<file path="src/rtl/mem_arbiter_pkg.sv">
// Shared definitions for the two-master memory arbiter.
package mem_arbiter_pkg;

    typedef enum logic [1:0] {
        IDLE   = 2'd0,
        GRANT0 = 2'd1,
        GRANT1 = 2'd2
    } arb_state_t;

    localparam logic ARB_M_CORE = 1'b0;
    localparam logic ARB_M_DMA  = 1'b1;

    // Counter width able to hold 0..limit; a disabled watchdog (limit 0) still gets one bit.
    function automatic int cnt_width(input int limit);
        return (limit < 1) ? 1 : $clog2(limit + 1);
    endfunction

endpackage

</file>
<file path="src/rtl/mem_arbiter_if.sv">
// One valid/ready memory port: request fields from the master, completion back from the slave.
interface mem_arbiter_if #(
    parameter int ADDR_W = 16,
    parameter int DATA_W = 16
);
    logic                  valid;
    logic [ADDR_W-1:0]     addr;
    logic [DATA_W/8-1:0]   wstrb;
    logic [DATA_W-1:0]     wdata;
    logic                  ready;
    logic                  err;
    logic [DATA_W-1:0]     rdata;

    // Requester side of a port.
    modport master (output valid, addr, wstrb, wdata, input ready, err, rdata);
    // Responder side of a port.
    modport slave  (input valid, addr, wstrb, wdata, output ready, err, rdata);
    // Requester towards the memory, which has no error return.
    modport mem_master (output valid, addr, wstrb, wdata, input ready, rdata);
endinterface

</file>
<file path="src/rtl/mem_arbiter_watchdog.sv">
// Granted-cycle counter: expires in the granted cycle whose ordinal equals limit.
module bus_watchdog #(
    parameter int CNT_W = 8
) (
    input  logic             clk,
    input  logic             rst_n,
    input  logic             clear,
    input  logic             enable,
    input  logic [CNT_W-1:0] limit,
    output logic             expired
);
    logic [CNT_W-1:0] cnt_q, cnt_d;
    logic [CNT_W:0]   ordinal;

    // Clear has priority; otherwise count enabled cycles, holding at all-ones.
    always_comb begin
        cnt_d = cnt_q;
        if (clear) begin
            cnt_d = '0;
        end else if (enable && (cnt_q != '1)) begin
            cnt_d = cnt_q + CNT_W'(1);
        end
    end

    // Counter register.
    always_ff @(posedge clk or negedge rst_n) begin
        if (!rst_n) begin
            cnt_q <= '0;
        end else begin
            cnt_q <= cnt_d;
        end
    end

    // cnt_q holds the number of earlier granted cycles, so the current one is cnt_q+1.
    assign ordinal = {1'b0, cnt_q} + (CNT_W+1)'(1);
    assign expired = enable && (limit != '0) && (ordinal >= {1'b0, limit});

endmodule

</file>
<file path="src/rtl/mem_arbiter.sv">
// Two-master, one-slave valid/ready arbiter with round-robin or fixed priority,
// per-transaction bus lock and a watchdog that ends hung transactions with err.
module mem_arbiter
    import mem_arbiter_pkg::*;
#(
    parameter int ADDR_W      = 16,
    parameter int DATA_W      = 16,
    parameter bit ROUND_ROBIN = 1'b1,
    parameter int TIMEOUT     = 255
) (
    input  logic                clk,
    input  logic                rst_n,
    mem_arbiter_if.slave        m0,
    mem_arbiter_if.slave        m1,
    mem_arbiter_if.mem_master   s
);
    localparam int CNT_W  = cnt_width(TIMEOUT);
    localparam int STRB_W = DATA_W / 8;

    arb_state_t state_q, state_d;
    logic       last_grant_q, last_grant_d;

    logic              granted;
    logic              g_sel;
    logic              g_valid;
    logic [ADDR_W-1:0] g_addr;
    logic [STRB_W-1:0] g_wstrb;
    logic [DATA_W-1:0] g_wdata;
    logic              wd_expired;

    logic              s_valid;
    logic [ADDR_W-1:0] s_addr;
    logic [STRB_W-1:0] s_wstrb;
    logic [DATA_W-1:0] s_wdata;
    logic              fin;
    logic              tmo;

    assign granted = (state_q == GRANT0) || (state_q == GRANT1);
    assign g_sel   = (state_q == GRANT1);

    // Request fields of whichever master currently owns the bus.
    always_comb begin
        g_valid = g_sel ? m1.valid : m0.valid;
        g_addr  = g_sel ? m1.addr  : m0.addr;
        g_wstrb = g_sel ? m1.wstrb : m0.wstrb;
        g_wdata = g_sel ? m1.wdata : m0.wdata;
    end

    bus_watchdog #(.CNT_W(CNT_W)) u_watchdog (
        .clk     (clk),
        .rst_n   (rst_n),
        .clear   (!granted),
        .enable  (granted),
        .limit   (CNT_W'(TIMEOUT)),
        .expired (wd_expired)
    );

    // Arbitration, slave-side drive and completion decode.
    always_comb begin
        state_d      = state_q;
        last_grant_d = last_grant_q;
        s_valid      = 1'b0;
        s_addr       = '0;
        s_wstrb      = '0;
        s_wdata      = '0;
        fin          = 1'b0;
        tmo          = 1'b0;
        unique case (state_q)
            IDLE: begin
                // On a tie, round-robin favours the master not granted last.
                if (m0.valid && (!m1.valid || !ROUND_ROBIN || (last_grant_q == ARB_M_DMA))) begin
                    state_d = GRANT0;
                end else if (m1.valid) begin
                    state_d = GRANT1;
                end
            end
            GRANT0, GRANT1: begin
                s_valid = g_valid;
                s_addr  = g_addr;
                s_wstrb = g_wstrb;
                s_wdata = g_wdata;
                if (!g_valid) begin
                    // Owner withdrew its request: release the bus silently.
                    state_d = IDLE;
                end else if (s.ready || wd_expired) begin
                    // A real completion beats a coincident watchdog expiry.
                    fin          = 1'b1;
                    tmo          = !s.ready;
                    s_valid      = !tmo;
                    state_d      = IDLE;
                    last_grant_d = g_sel;
                end
            end
            default: state_d = IDLE;
        endcase
    end

    // State and fairness history.
    always_ff @(posedge clk or negedge rst_n) begin
        if (!rst_n) begin
            state_q      <= IDLE;
            last_grant_q <= ARB_M_DMA;
        end else begin
            state_q      <= state_d;
            last_grant_q <= last_grant_d;
        end
    end

    assign s.valid  = s_valid;
    assign s.addr   = s_addr;
    assign s.wstrb  = s_wstrb;
    assign s.wdata  = s_wdata;

    assign m0.ready = fin && (g_sel == ARB_M_CORE);
    assign m1.ready = fin && (g_sel == ARB_M_DMA);
    assign m0.err   = tmo && (g_sel == ARB_M_CORE);
    assign m1.err   = tmo && (g_sel == ARB_M_DMA);
    assign m0.rdata = s.rdata;
    assign m1.rdata = s.rdata;

endmodule

</file>
<file path="src/flat_wrapper.sv">
// flat-port wrapper written by rule: the top's interface ports become plain ports
module mem_arbiter_flat import mem_arbiter_pkg::*;
#(
    parameter int ADDR_W      = 16,
    parameter int DATA_W      = 16,
    parameter bit ROUND_ROBIN = 1'b1,
    parameter int TIMEOUT     = 255
)
  (clk, rst_n, m0_valid, m0_addr, m0_wstrb, m0_wdata, m0_ready, m0_err, m0_rdata, m1_valid, m1_addr, m1_wstrb, m1_wdata, m1_ready, m1_err, m1_rdata, s_valid, s_addr, s_wstrb, s_wdata, s_ready, s_rdata);
  mem_arbiter_if #(.ADDR_W(ADDR_W), .DATA_W(DATA_W)) m0_i ();
  mem_arbiter_if #(.ADDR_W(ADDR_W), .DATA_W(DATA_W)) m1_i ();
  mem_arbiter_if #(.ADDR_W(ADDR_W), .DATA_W(DATA_W)) s_i ();
  input  logic clk;
  input  logic rst_n;
  input wire logic [$bits(m0_i.valid)-1:0] m0_valid;
  input wire logic [$bits(m0_i.addr)-1:0] m0_addr;
  input wire logic [$bits(m0_i.wstrb)-1:0] m0_wstrb;
  input wire logic [$bits(m0_i.wdata)-1:0] m0_wdata;
  output wire logic [$bits(m0_i.ready)-1:0] m0_ready;
  output wire logic [$bits(m0_i.err)-1:0] m0_err;
  output wire logic [$bits(m0_i.rdata)-1:0] m0_rdata;
  input wire logic [$bits(m1_i.valid)-1:0] m1_valid;
  input wire logic [$bits(m1_i.addr)-1:0] m1_addr;
  input wire logic [$bits(m1_i.wstrb)-1:0] m1_wstrb;
  input wire logic [$bits(m1_i.wdata)-1:0] m1_wdata;
  output wire logic [$bits(m1_i.ready)-1:0] m1_ready;
  output wire logic [$bits(m1_i.err)-1:0] m1_err;
  output wire logic [$bits(m1_i.rdata)-1:0] m1_rdata;
  output wire logic [$bits(s_i.valid)-1:0] s_valid;
  output wire logic [$bits(s_i.addr)-1:0] s_addr;
  output wire logic [$bits(s_i.wstrb)-1:0] s_wstrb;
  output wire logic [$bits(s_i.wdata)-1:0] s_wdata;
  input wire logic [$bits(s_i.ready)-1:0] s_ready;
  input wire logic [$bits(s_i.rdata)-1:0] s_rdata;
  assign m0_i.valid = m0_valid;
  assign m0_i.addr = m0_addr;
  assign m0_i.wstrb = m0_wstrb;
  assign m0_i.wdata = m0_wdata;
  assign m0_ready = m0_i.ready;
  assign m0_err = m0_i.err;
  assign m0_rdata = m0_i.rdata;
  assign m1_i.valid = m1_valid;
  assign m1_i.addr = m1_addr;
  assign m1_i.wstrb = m1_wstrb;
  assign m1_i.wdata = m1_wdata;
  assign m1_ready = m1_i.ready;
  assign m1_err = m1_i.err;
  assign m1_rdata = m1_i.rdata;
  assign s_valid = s_i.valid;
  assign s_addr = s_i.addr;
  assign s_wstrb = s_i.wstrb;
  assign s_wdata = s_i.wdata;
  assign s_i.ready = s_ready;
  assign s_i.rdata = s_rdata;
  mem_arbiter #(.ADDR_W(ADDR_W), .DATA_W(DATA_W), .ROUND_ROBIN(ROUND_ROBIN), .TIMEOUT(TIMEOUT)) u_core (.clk(clk), .rst_n(rst_n), .m0(m0_i), .m1(m1_i), .s(s_i));
endmodule
</file>
<file path="config.mk">
export PLATFORM = asap7
export DESIGN_NAME = mem_arbiter_flat
export DESIGN_NICKNAME = d
export VERILOG_FILES = /design/src/rtl/mem_arbiter_pkg.sv /design/src/rtl/mem_arbiter_if.sv /design/src/rtl/mem_arbiter_watchdog.sv /design/src/rtl/mem_arbiter.sv /design/src/flat_wrapper.sv
export SDC_FILE = /design/constraint.sdc
export NUM_CORES = 1
export LEC_CHECK = 0
export ABC_AREA = 0
export CAP_MARGIN = 15
export CORE_UTILIZATION = 45
export CORNER = TC
export CTS_CLUSTER_SIZE = 16
export DETAILED_ROUTE_END_ITERATION = 16
export DONT_BUFFER_PORTS = 1
export PLACE_DENSITY = 0.66
export SYNTH_ARGS = -nofsm -noshare
export SYNTH_HDL_FRONTEND = slang
export SYNTH_SLANG_ARGS = --single-unit
</file>
<file path="constraint.sdc">
# times in ps, capacitances in fF
create_clock -name clk -period 230 [get_ports clk]
set_input_delay 11.5 -clock clk [delete_from_list [all_inputs] [get_ports clk]]
set_output_delay 11.5 -clock clk [all_outputs]
set_load 5 [all_outputs]
</file>
Yosys cells after proc, flatten, opt, wreduce, memory -nomap -nowiden. Index checks and enable logic that the tools add are counted.

Flip-flop bits (word level): 11. Bits of input ports: 89. Output and inout bits: 71. Logic and storage cells: 52.

$add $sub $neg: 2. Magnitude comparators: 1. Equal/unequal tests: 6. Muxes and demuxes: 23. Bitwise gates (word level): 1. Reduce and logical (&&, ||, !) cells: 16.

Operators with widths (count): 16-bit 2-to-1 mux (4); 8-bit 2-to-1 mux (2); 2-bit 2-to-1 mux (6); 1-bit 2-to-1 mux (10); 8-bit by 1-bit adder with 9-bit output (second input constant) (1); 9-bit by 8-bit >= comparator with 1-bit output (second input constant) (1); 8-bit by 1-bit adder with 8-bit output (second input constant) (1); 8-bit inequality test (second input constant) (1); 1-bit logical AND (7); 2-bit case mux with 2 select lines (1); 1-bit logical OR (3); 3-bit by 2-bit inequality test with 1-bit output (second input constant) (1); 3-bit inequality test (second input constant) (1); 3-bit AND reduction (1); 2-bit by 1-bit == test with 1-bit output (second input constant) (1); 2-bit == test (second input constant) (1); 1-bit logical NOT (2); 2-bit logical NOT (1); 2-bit inequality test (second input constant) (1); 2-bit AND reduction (1); 2-bit OR reduction (1); 1-bit inverter (1).

Logic depth before layout (Yosys ltp). Gate-level depths: netlist of run 1.

Word-level depth: 8. Gate-level depth with buffers: 5. Gate-level depth less buffers: 4.

Modules after synthesis. A second synthesis of run 1 with hierarchy kept.

Cells, all modules: 181. Area total of the unflattened synthesis: 22.351 µm².

By module, submodules not included: mem_arbiter (times used 1, cells each 103, area each 11.649 µm², seq. area each 1.137 µm²); bus_watchdog (times used 1, cells each 78, area each 10.702 µm², seq. area each 3.033 µm²).

Worst setup path before layout of run 1. No wires, ideal clock.

Path kind: reg-to-output. From: reg u_core.u_watchdog.cnt_q[5]. To: out m0_err. Arrival time: 230.5 ps. Required time: 218.5 ps. Path slack: -12.0 ps. Stages on the path, launching flop included: 5. Buffers on the path: 0. Path through: DFFASRHQNx1 OR3x1 OA31x2 NOR2x1 AND3x1.

Longest elaborated chain between the ends: 8.

RTL lines: from (decl) (RTL line mem_arbiter_watchdog.sv:12) `logic [CNT_W-1:0] cnt_q, cnt_d;`; from (signal assigned) (RTL line mem_arbiter_watchdog.sv:30) `cnt_q <= cnt_d;`; 8-bit by 1-bit adder with 9-bit output (RTL line mem_arbiter_watchdog.sv:35) `assign ordinal = {1'b0, cnt_q} + (CNT_W+1)'(1);`; 9-bit by 8-bit >= comparator with 1-bit output (RTL line mem_arbiter_watchdog.sv:36) `assign expired = enable && (limit != '0) && (ordinal >= {1'b0, limit});`; 1-bit logical AND (RTL line mem_arbiter_watchdog.sv:36); 1-bit logical OR (RTL line mem_arbiter.sv:85) `end else if (s.ready || wd_expired) begin`; 1-bit 2-to-1 mux (RTL line mem_arbiter.sv:85); 1-bit 2-to-1 mux (RTL line mem_arbiter.sv:82) `if (!g_valid) begin`; 1-bit 2-to-1 mux (RTL line mem_arbiter.sv:68) `unique case (state_q)`; 1-bit logical AND (RTL line mem_arbiter.sv:116) `assign m0.err = tmo && (g_sel == ARB_M_CORE);`; to (decl) (RTL line flat_wrapper.sv:20) `output wire logic [$bits(m0_i.err)-1:0] m0_err;`.

Every way passes these cells.

Final worst setup path of run 1.
From: reg u_core.state_q[1]. To: out m1_err.

Longest elaborated chain between the ends: 8. Elaborated cells between the ends (all ways): 11. Classes of those cells: eq/ne (2); mux (4); reduce/logical (5).

RTL lines: from (decl) (RTL line mem_arbiter.sv:20) `arb_state_t state_q, state_d;`; from (signal assigned) (RTL line mem_arbiter.sv:104) `state_q <= state_d;`; 2-bit by 1-bit == test with 1-bit output / 2-bit == test (equally long branches) (RTL line mem_arbiter.sv:38, mem_arbiter.sv:68, mem_arbiter.sv:39); 1-bit logical OR (RTL line mem_arbiter.sv:38) `assign granted = (state_q == GRANT0) || (state_q == GRANT1);`; 1-bit logical AND (RTL line mem_arbiter_watchdog.sv:36); 1-bit logical OR (RTL line mem_arbiter.sv:85); 1-bit 2-to-1 mux (RTL line mem_arbiter.sv:85); 1-bit 2-to-1 mux (RTL line mem_arbiter.sv:82); 1-bit 2-to-1 mux (RTL line mem_arbiter.sv:68); 1-bit logical AND * (RTL line mem_arbiter.sv:117) `assign m1.err = tmo && (g_sel == ARB_M_DMA);`; to (decl) (RTL line flat_wrapper.sv:27) `output wire logic [$bits(m1_i.err)-1:0] m1_err;`.

Every way passes the cells marked *; elsewhere a longest branch is shown, timed or not.

==> results of run 1 <==
## area by class of cell
cell class                 instances  share of cell area (%)
timing repair buffer              39                    18.5
tap                               44                    6.16
tie                               11                    2.31
sequential                        11                    20.0
inverter                           8                    1.75
clock buffer                       4                    1.40
multi-input combinational         81                    49.9
## flip-flops by register name, summed over array words and instances (netlist names)
signal / count
u_core.last_grant_q: 1
u_core.state_q: 2
u_core.u_watchdog.cnt_q: 8
## kinds of logic after synthesis
group / after synthesis
AO/OA/AOI/OAI: 48
buffers and inverters: 48
flip-flops: 11
AND/OR/NAND/NOR: 32
XOR/XNOR: 1
other: 1
## worst paths after layout
| check | slack (ps) | from | endpoint |
|---|---|---|---|
| setup reg to reg | -16 | u_core.state_q[1] | u_core.state_q[1] |
| min in group asynchronous | 16 | rst_n | u_core.u_watchdog.cnt_q[4] |
| setup / recovery | -23 | u_core.state_q[1] | m1_err |
| hold / removal | 4 | m0_valid | u_core.state_q[0] |
| hold reg to reg | 70 | u_core.last_grant_q | u_core.last_grant_q |
| max in group asynchronous | 177 | rst_n | u_core.last_grant_q |
## stage by stage
step                hold WS [ps]  cell area (um2)
finish                      3.65             20.8
detailed placement         -14.1             17.6
CTS                         2.75             19.8
floorplan                  -15.2             17.7
global route                1.56             20.8
global placement           -14.1             17.6
## worst min-delay path, stage by stage
cell and delay, ps:
BUFx2 15, BUFx2 17, AND3x2 16
## Yosys cell counts
master,n
AND2x2,1
AND3x1,7
AND3x2,1
AO21x1,3
AO22x1,34
AOI211x1,1
AOI21x1,2
BUFx2,38
BUFx6f,2
DFFASRHQNx1,11
INVx1,8
NAND2x1,5
NOR2x1,5
NOR2x2,1
NOR3x1,1
OA211x2,3
OA21x2,3
OA31x2,1
OAI21x1,1
OR2x2,2
OR3x1,4
OR4x1,4
OR5x1,1
TIEHIx1,1
XNOR2x1,1
## repair_timing
item | in CTS | in global routing
setup buffers | 7 | 4
gates cloned | 0 | 2
resized for setup | 37 | 11
hold buffers | 8 | 0
endpoints found under the setup margin | 39 | 45
pin swaps | 9 | 10
endpoints found under the hold margin | 14 | 0
## routing by layer
| metal | share of wire (%) | vias to the layer above | GRT usage [%] | wire length (um) |
|---|---|---|---|---|
| M4 | 17 | 79 | 4.83 | 78 |
| M1 | - | 498 | - | - |
| M5 | 11 | 21 | 4.68 | 49 |
| M6 | 0.66 | 0 | 0.886 | 3 |
| M3 | 40 | 152 | 12.4 | 183 |
| M7 | 0 | - | 0 | 0 |
| M2 | 31 | 674 | 14.5 | 139 |
## where the power goes
| group | switching (W) | total [W] | leakage (nW) | internal, W |
|---|---|---|---|---|
| Sequential | 0.00000446 | 0.0000468 | 1.63 | 0.0000423 |
| Clock | 0.0000185 | 0.0000361 | 0.273 | 0.0000176 |
| Combinational | 0.0000988 | 0.000168 | 16.0 | 0.0000690 |
| Total | 0.000122 | 0.000251 | 17.9 | 0.000129 |
==> results.md, run 1 <==
* Status: finished, violations left
* Failing checks: negative setup slack
* Net count, final at 244
* CTS Root Cell: BUFx2
* Crit path depth at 4
* Vias/cell at 7.19
* CTS H-tree depth at 1
* Clk_skew at 2.48 ps
* Placed instance count at 173
* Routability cong. at 0.599
* Dpl ws at 2.76 ps
* #FFs+latches synth at 11
* Clk sinks at 11
* Starting Density at 46.8%
* Drt initial violations at 26
* Crit path buf inv count at 0
* Overflow left after global routing at 0
* Pleak at 17.9 nW
* Period minus WS final at 253 ps
* Vias in the first global route at 1283
* Power per Cell Area at 12000 mW/mm2
* Area contributors post-synth: AO22x1, DFFASRHQNx1, BUFx2
* Top-area cell type share of the netlist area at 26.3%
* Clock Path Buffers at 2
* Fin worst setup slack at -22.7 ps
* Core box area at 36.2 um2
* Share of layout cells above drive strength 1 at 62.3%
* Layout Cells excl Fill at 198
* Slew @ Worst Pin at 54.7 ps
* Total Power at 0.000251 W
* Clock Pin Slew Worst Setup and Hold Paths at 21 ps
* GRT Total Usage at 7.38%
* Number of diodes at 0
* Largest net degree at the start of global routing at 35
* DRT Pass-1 Iters at 5
* Detailed Route WL at 455 um
* Critical Path, Cell by Cell: XNOR2x1, OA31x2, NOR2x2, AND3x4
* Unrepaired setup endpoints after global routing: yes
* Fin util at 57.5%
* Critical path's largest stage delay at 76 ps
* Max FO, Critical Path at 4
* Data arrival, critical path at 241 ps
* Final period util at 110%
* CTS tree: done
* Site Rows at 22
* Fill count at 156
* First-pass GRT wire length at 631 um
* DRC viols at 0
* VDD IR max at 0.00353 V
* Commonest non-fill, non-tap cells in the layout: AO22x2, BUFx3, BUFx2, DFFASRHQNx1, TIEHIx1
* Adder-Cell Fraction of Synth Area at 0%
* # IOs at 160
* Post-DR wirelength/cell at 2.30 um
* Total number of vias at 1424
* Syn Area/Cell at 0.120 um2
* Compound-Gate Fraction of Synth Area at 36.1%
* Post-DP HPWL at 371 um
* Critical path startpoint category: flop
* Leading cell type in the layout, fill and taps excluded: AO22x2
* Final Max Tran Viols at 0
* Post-synthesis xor/xnor area fraction at 1.03%
* Hold Crit Class: primary input to flop
* Fmax at 3.96 GHz
* Relative slew slack at 82.9%
* Die Ht at 8.14 um
* Yosys cell types at 25
* P&R area growth vs syn at 22.9%
* Chip width at 8.14 um
* Remaining antenna violation count at 0
* Critical path's top delay family: flip-flops
* Setup TNS at -716 ps
* R2r worst-path depth at 6
* Seq/Total Area, Yosys at 24.6%
* Hold Path Cell Cnt at 3
* Final setup fails at 42
* Ys Warns at 1
* CP Data Required Time at 219 ps
* Number of hold violations in the final report at 0
* Storage cell area at 4.17 um2
* Port bufs at 0
* Largest family of logic cells by synthesized area: compound AO/OA/AOI/OAI gates
* Area leader, netlist: AO22x1
* Simple-Gate Fraction of Synth Area at 17.9%
* Mapped Cells at 141
* TritonCTS Buffers at 3
* Max cap viols at 0
* Multi-input gate area at 10.4 um2
* Critical path class: flop to primary output
* Worst-skew pair later-pin latency at 40 ps
* Crit path max-delay cell type: DFFASRHQNx1
* Critical Path End Type: primary output
* Post-synthesis cell area at 17.0 um2
* Die ar. at 66.2 um2
No activity file was read; power rests on OpenSTA's default activity.
==> run 2, diff against run 1 <==
--- a/config.mk
+++ b/config.mk
@@ -13,6 +13,7 @@
 export DETAILED_ROUTE_END_ITERATION = 16
 export DONT_BUFFER_PORTS = 1
 export PLACE_DENSITY = 0.66
+export SKIP_LAST_GASP = 1
 export SYNTH_ARGS = -nofsm -noshare
 export SYNTH_HDL_FRONTEND = slang
 export SYNTH_SLANG_ARGS = --single-unit
==> run 2 against run 1 <==
  * The flow still finishes with violations (negative setup slack)
  * Die area did not move
  * Routed wire length rose by 0.66%
  * Critical path depth is the same
  * Total power fell by 0.14%
  * Hold slack better by 0.077 ps
  * Clock power about the same
  * Combinational power hardly changed
==> results.md, run 2 (synthesized netlist as in run 1, its figures left out) <==
* DRC viols at 0
* R2r startpoint: u_core.state_q[1]
* Post-DR wirelength/cell at 2.31 um
* # IOs at 160
* Worst-skew pair later-pin latency at 40 ps
* TritonCTS Buffers at 3
* Overflow left after global routing at 0
* Max FO, Critical Path at 4
* Largest net degree at the start of global routing at 35
* Period minus WS final at 254 ps
* Flop-to-flop setup slack at -15 ps
* Total Power at 0.000250 W
* CTS tree: done
* Relative slew slack at 82.8%
* DRT Pass-1 Iters at 3
* Starting Density at 46.8%
* CTS Root Cell: BUFx2
* Fin worst setup slack at -23.5 ps
* Hold wc startpoint: m0_valid
* Pleak at 17.8 nW
* Register bank with the most flops: u_core.u_watchdog.cnt_q
* Max cap viols at 0
* Number of diodes at 0
* Largest regs: u_core.u_watchdog.cnt_q x8, u_core.state_q x2, u_core.last_grant_q x1
* Critical path startpoint category: flop
* Finished Cell Area at 20.8 um2
* Critical path class: flop to primary output
* Slew @ Worst Pin at 54.9 ps
* Die ar. at 66.2 um2
* Die Ht at 8.14 um
* Site Rows at 22
* Routed wl M3 at 187 um
* Post-DP HPWL at 371 um
* Drt initial violations at 22
* Status: finished, violations left
* Hold Path Cell Cnt at 3
* M2 wire length at 134 um
* Port bufs at 0
* Commonest non-fill, non-tap cells in the layout: AO22x2, BUFx3, BUFx2, DFFASRHQNx1, TIEHIx1
* Highest metal layer with signal wires: M6
* RR Endpoint: u_core.state_q[1]
* CP Data Required Time at 219 ps
* Net count, final at 244
* Leading cell type in the layout, fill and taps excluded: AO22x2
* R2r worst-path depth at 6
* Routability cong. at 0.599
* Fin util at 57.3%
* Placed Instance Area at 17.6 um2
* GRT Total Usage at 7.45%
* CTS H-tree depth at 1
* Share of layout cells above drive strength 1 at 62.3%
* Data arrival, critical path at 242 ps
* Chip width at 8.14 um
* Min-Delay Endpoint: u_core.state_q[0]
* Power per Cell Area at 12100 mW/mm2
* Clock Pin Slew Worst Setup and Hold Paths at 21 ps
* Remaining antenna violation count at 0
* P&R area growth vs syn at 22.5%
* Dpl ws at 2.76 ps
* Critical Path End Type: primary output
* First-pass GRT wire length at 635 um
* Vias/cell at 7.14
* Final setup fails at 42
* Final Max Tran Viols at 0
* Core box area at 36.2 um2
* Clock Path Buffers at 2
* M4 wire length at 84 um
* Total number of vias at 1413
* Max FFs per register at 8
* Clk_skew at 2.56 ps
* Unrepaired setup endpoints after global routing: yes
* Number of hold violations in the final report at 0
* Clk sinks at 11
* Hold Crit Class: primary input to flop
* Fmax at 3.94 GHz
* Detailed Route WL at 458 um
* Failing checks: negative setup slack
* VDD IR max at 0.00353 V
* Vias in the first global route at 1287
* Final period util at 110%
==> run 2: cell types whose count changed in the layout (fill, tap and decap cells not counted) <==
cell	previous run	this run
BUFx3	23	24
BUFx6f	6	5
==> run 2: layout make-up <==
class | instances | area (um2)
clock buffer | 4 | 0.292
tap | 44 | 1.28
inverter | 8 | 0.365
multi-input combinational | 81 | 10.4
tie | 11 | 0.481
sequential | 11 | 4.17
fill | 158 | 15.5
timing repair buffer | 39 | 3.79
==> run 2: metal layers <==
layer / global-route usage, % / vias up
M2: 14.4 / 658
M5: 4.55 / 21
M6: 0.886 / 0
M4: 4.89 / 79
M3: 12.8 / 157
M1: - / 498
M7: 0 / -
==> run 2: critical path: stages, from the launching register on <==
cell and delay [ps]:
DFFASRHQNx1 76, XNOR2x1 34, OA31x2 38, NOR2x2 19, AND3x4 34
==> run 2: power by group <==
part	total [W]	internal [W]	leakage, nW	switching [W]
registers	0.0000468	0.0000423	1.63	0.00000447
logic	0.000168	0.0000687	15.9	0.0000988
clock network	0.0000361	0.0000176	0.273	0.0000185
total	0.000250	0.000129	17.8	0.000122
==> run 2: worst max path at each step <==
stage	depth (start not counted)	slack, ps	end	from
floorplan	5	-2	u_core.u_watchdog.cnt_q[2]	u_core.u_watchdog.cnt_q[1]
global placement	4	8	u_core.state_q[0]	u_core.state_q[1]
detailed placement	4	3	u_core.state_q[0]	u_core.state_q[1]
CTS	4	-25	s_addr[10]	u_core.state_q[1]
global route	4	-33	m0_err	u_core.state_q[1]
finish	4	-24	m0_err	u_core.state_q[1]
==> run 2: metrics by stage <==
| stage | TNS, ps | std cells | hold WS [ps] |
|---|---|---|---|
| after floorplan | -1.87 | 151 | -15.2 |
| after global placement | 0 | 173 | -14.1 |
| after detailed placement | 0 | 173 | -14.1 |
| after CTS | -917 | 192 | 2.75 |
| after global routing | -1116 | 198 | 1.62 |
| final | -756 | 198 | 3.73 |
==> run 2: what timing repair did <==
item                                    CTS  global route
hold buffers                              8             0
pin swaps                                 7             9
gates cloned                              0             2
hold endpoints to repair                 14             0
endpoints found under the setup margin   39            45
setup buffers                             7             4
gates resized for setup                  35            12
==> run 3, diff against run 2 <==
--- a/config.mk
+++ b/config.mk
@@ -13,6 +13,7 @@
 export DETAILED_ROUTE_END_ITERATION = 16
 export DONT_BUFFER_PORTS = 1
 export PLACE_DENSITY = 0.66
+export SETUP_SLACK_MARGIN = 40.0
 export SKIP_LAST_GASP = 1
 export SYNTH_ARGS = -nofsm -noshare
 export SYNTH_HDL_FRONTEND = slang
==> run 3 against run 2 <==
  * Utilization fell by 0.52 points
  * Sequential share of layout area rose by 0.18 points
  * Die area did not move
  * Global-route usage rose by 0.27 points
  * Setup slack got worse by 5.2 ps
  * Total power fell by 0.40%
  * Critical path depth did not move
  * Final cell count fell by 1.0%
  * Critical endpoint is now m1_err
  * Sequential cell count did not move
  * Clock-buffer cell count did not move
  * Via count fell by 2.3%
  * The flow still finishes with violations (negative setup slack)
  * Highest routed layer unchanged
  * Combinational power barely moved
==> results.md, run 3 (synthesized netlist as in run 1, its figures left out) <==
* Status: finished, violations left
* Failing checks: negative setup slack
* RR Endpoint: u_core.state_q[0]
* Core box area at 36.2 um2
* Max FO, Critical Path at 5
* CTS H-tree depth at 1
* GRT Total Usage at 7.72%
* Post-DR wirelength/cell at 2.33 um
* Dpl ws at -4.30 ps
* CTS Root Cell: BUFx2
* Flop-to-flop setup slack at -8 ps
* P&R area growth vs syn at 21.4%
* Max cap viols at 0
* CP Data Required Time at 219 ps
* Die Ht at 8.14 um
* Largest net degree at the start of global routing at 36
* Worst-skew pair later-pin latency at 40 ps
* Setup TNS at -891 ps
* CTS tree: done
* Leading cell type in the layout, fill and taps excluded: AO22x2
* Fmax at 3.86 GHz
* Post-DP HPWL at 369 um
* Site Rows at 22
* Critical path's top delay family: flip-flops
* Hold Crit Class: primary input to flop
* Clock Path Buffers at 2
* Fin util at 56.8%
* Largest regs: u_core.u_watchdog.cnt_q x8, u_core.state_q x2, u_core.last_grant_q x1
* Starting Density at 46.8%
* VDD IR max at 0.00402 V
* Critical path's largest stage delay at 79 ps
* R2r worst-path depth at 5
* DRT Pass-1 Iters at 2
* Register bank with the most flops: u_core.u_watchdog.cnt_q
* Final setup fails at 42
* Die ar. at 66.2 um2
* Unrepaired setup endpoints after global routing: yes
* Slew @ Worst Pin at 54.9 ps
* Port bufs at 0
* Commonest non-fill, non-tap cells in the layout: AO22x2, BUFx3, BUFx2, DFFASRHQNx1, TIEHIx1
* Critical Path, Cell by Cell: XNOR2x1, OA31x2, NOR2x2, AND3x4
* Vias in the first global route at 1310
* Number of hold violations in the final report at 0
* Pleak at 17.8 nW
* Clk sinks at 11
* Share of layout cells above drive strength 1 at 62.5%
* Fill count at 160
* Overflow left after global routing at 0
* Critical path class: flop to primary output
* First-pass GRT wire length at 660 um
* Final Max Tran Viols at 0
* Number of diodes at 0
* Fin worst setup slack at -28.7 ps
* Critical path startpoint category: flop
* TritonCTS Buffers at 3
* Chip width at 8.14 um
* Vias/cell at 7.04
* Clk_skew at 2.65 ps
* Detailed Route WL at 457 um
* Clock Pin Slew Worst Setup and Hold Paths at 21 ps
* # IOs at 160
* Crit path max-delay cell type: DFFASRHQNx1
* DRC viols at 0
* Net count, final at 242
* Drt initial violations at 15
* Period minus WS final at 259 ps
* Routability cong. at 0.564
* Hold Path Cell Cnt at 3
* R2r startpoint: u_core.state_q[0]
* Critical Path End Type: primary output
* Remaining antenna violation count at 0
* Total number of vias at 1380
* Crit path buf inv count at 0
* Power per Cell Area at 12100 mW/mm2
* Relative slew slack at 82.8%
* Final period util at 112%
* Hold wc startpoint: m0_valid
* Max FFs per register at 8
* Min-Delay Endpoint: u_core.state_q[0]
* Data arrival, critical path at 247 ps
## run 3: metal layers
layer	global-route usage, %	up-vias	routed length [um]
M6	0.689	0	2
M7	0	-	0
M4	5.33	76	85
M2	13.9	647	133
M1	-	493	-
M5	3.51	15	37
M3	15.0	149	198
## run 3: how the worst max path moves through the flow
stage                               start                         end  slack (ps)  depth (start not counted)
5_1_grt                 u_core.state_q[0]                      m1_err         -34                          4
3_5_place_dp            u_core.state_q[1]           u_core.state_q[0]          -4                          4
4_1_cts                 u_core.state_q[0]                     s_valid         -27                          4
3_3_place_gp            u_core.state_q[1]           u_core.state_q[0]        -0.6                          4
2_1_floorplan  u_core.u_watchdog.cnt_q[1]  u_core.u_watchdog.cnt_q[2]          -2                          5
6_report                u_core.state_q[0]                      m1_err         -29                          4
## run 3: worst min-delay path: stages
cell    delay [ps]
BUFx2           15
BUFx2           18
AND3x2          17
## run 3: final cells by class
type / count / area [um2] / share of cell area (%)
multi-input combinational: 81 / 10.4 / 50.5
sequential: 11 / 4.17 / 20.3
timing repair buffer: 37 / 3.59 / 17.4
tap: 44 / 1.28 / 6.23
tie: 11 / 0.481 / 2.34
inverter: 8 / 0.379 / 1.84
clock buffer: 4 / 0.292 / 1.42
## run 3: what timing repair did
| action | in CTS | in global routing |
|---|---|---|
| pin swaps | 15 | 7 |
| hold buffers | 8 | 0 |
| hold endpoints to repair | 14 | 0 |
| endpoints found under the setup margin | 50 | 50 |
| setup buffers | 10 | 0 |
| resized for setup | 45 | 0 |
## run 3: report_power, final
part | internal [W] | switching, W | leakage (nW)
combinational | 0.0000678 | 0.0000981 | 15.9
sequential | 0.0000423 | 0.00000483 | 1.63
clock | 0.0000176 | 0.0000187 | 0.273
total | 0.000128 | 0.000122 | 17.8
## run 3: stage by stage
stage / cells / hold slack (ps) / area, um2 / power [W]
floorplan: 151 / -15.2 / 17.8 / 0.000187
global placement: 174 / -14.1 / 17.8 / 0.000179
detailed placement: 174 / -14.1 / 17.8 / 0.000180
CTS: 196 / 5.48 / 20.6 / 0.000250
global route: 196 / 6.00 / 20.6 / 0.000256
finish: 196 / 5.95 / 20.6 / 0.000249
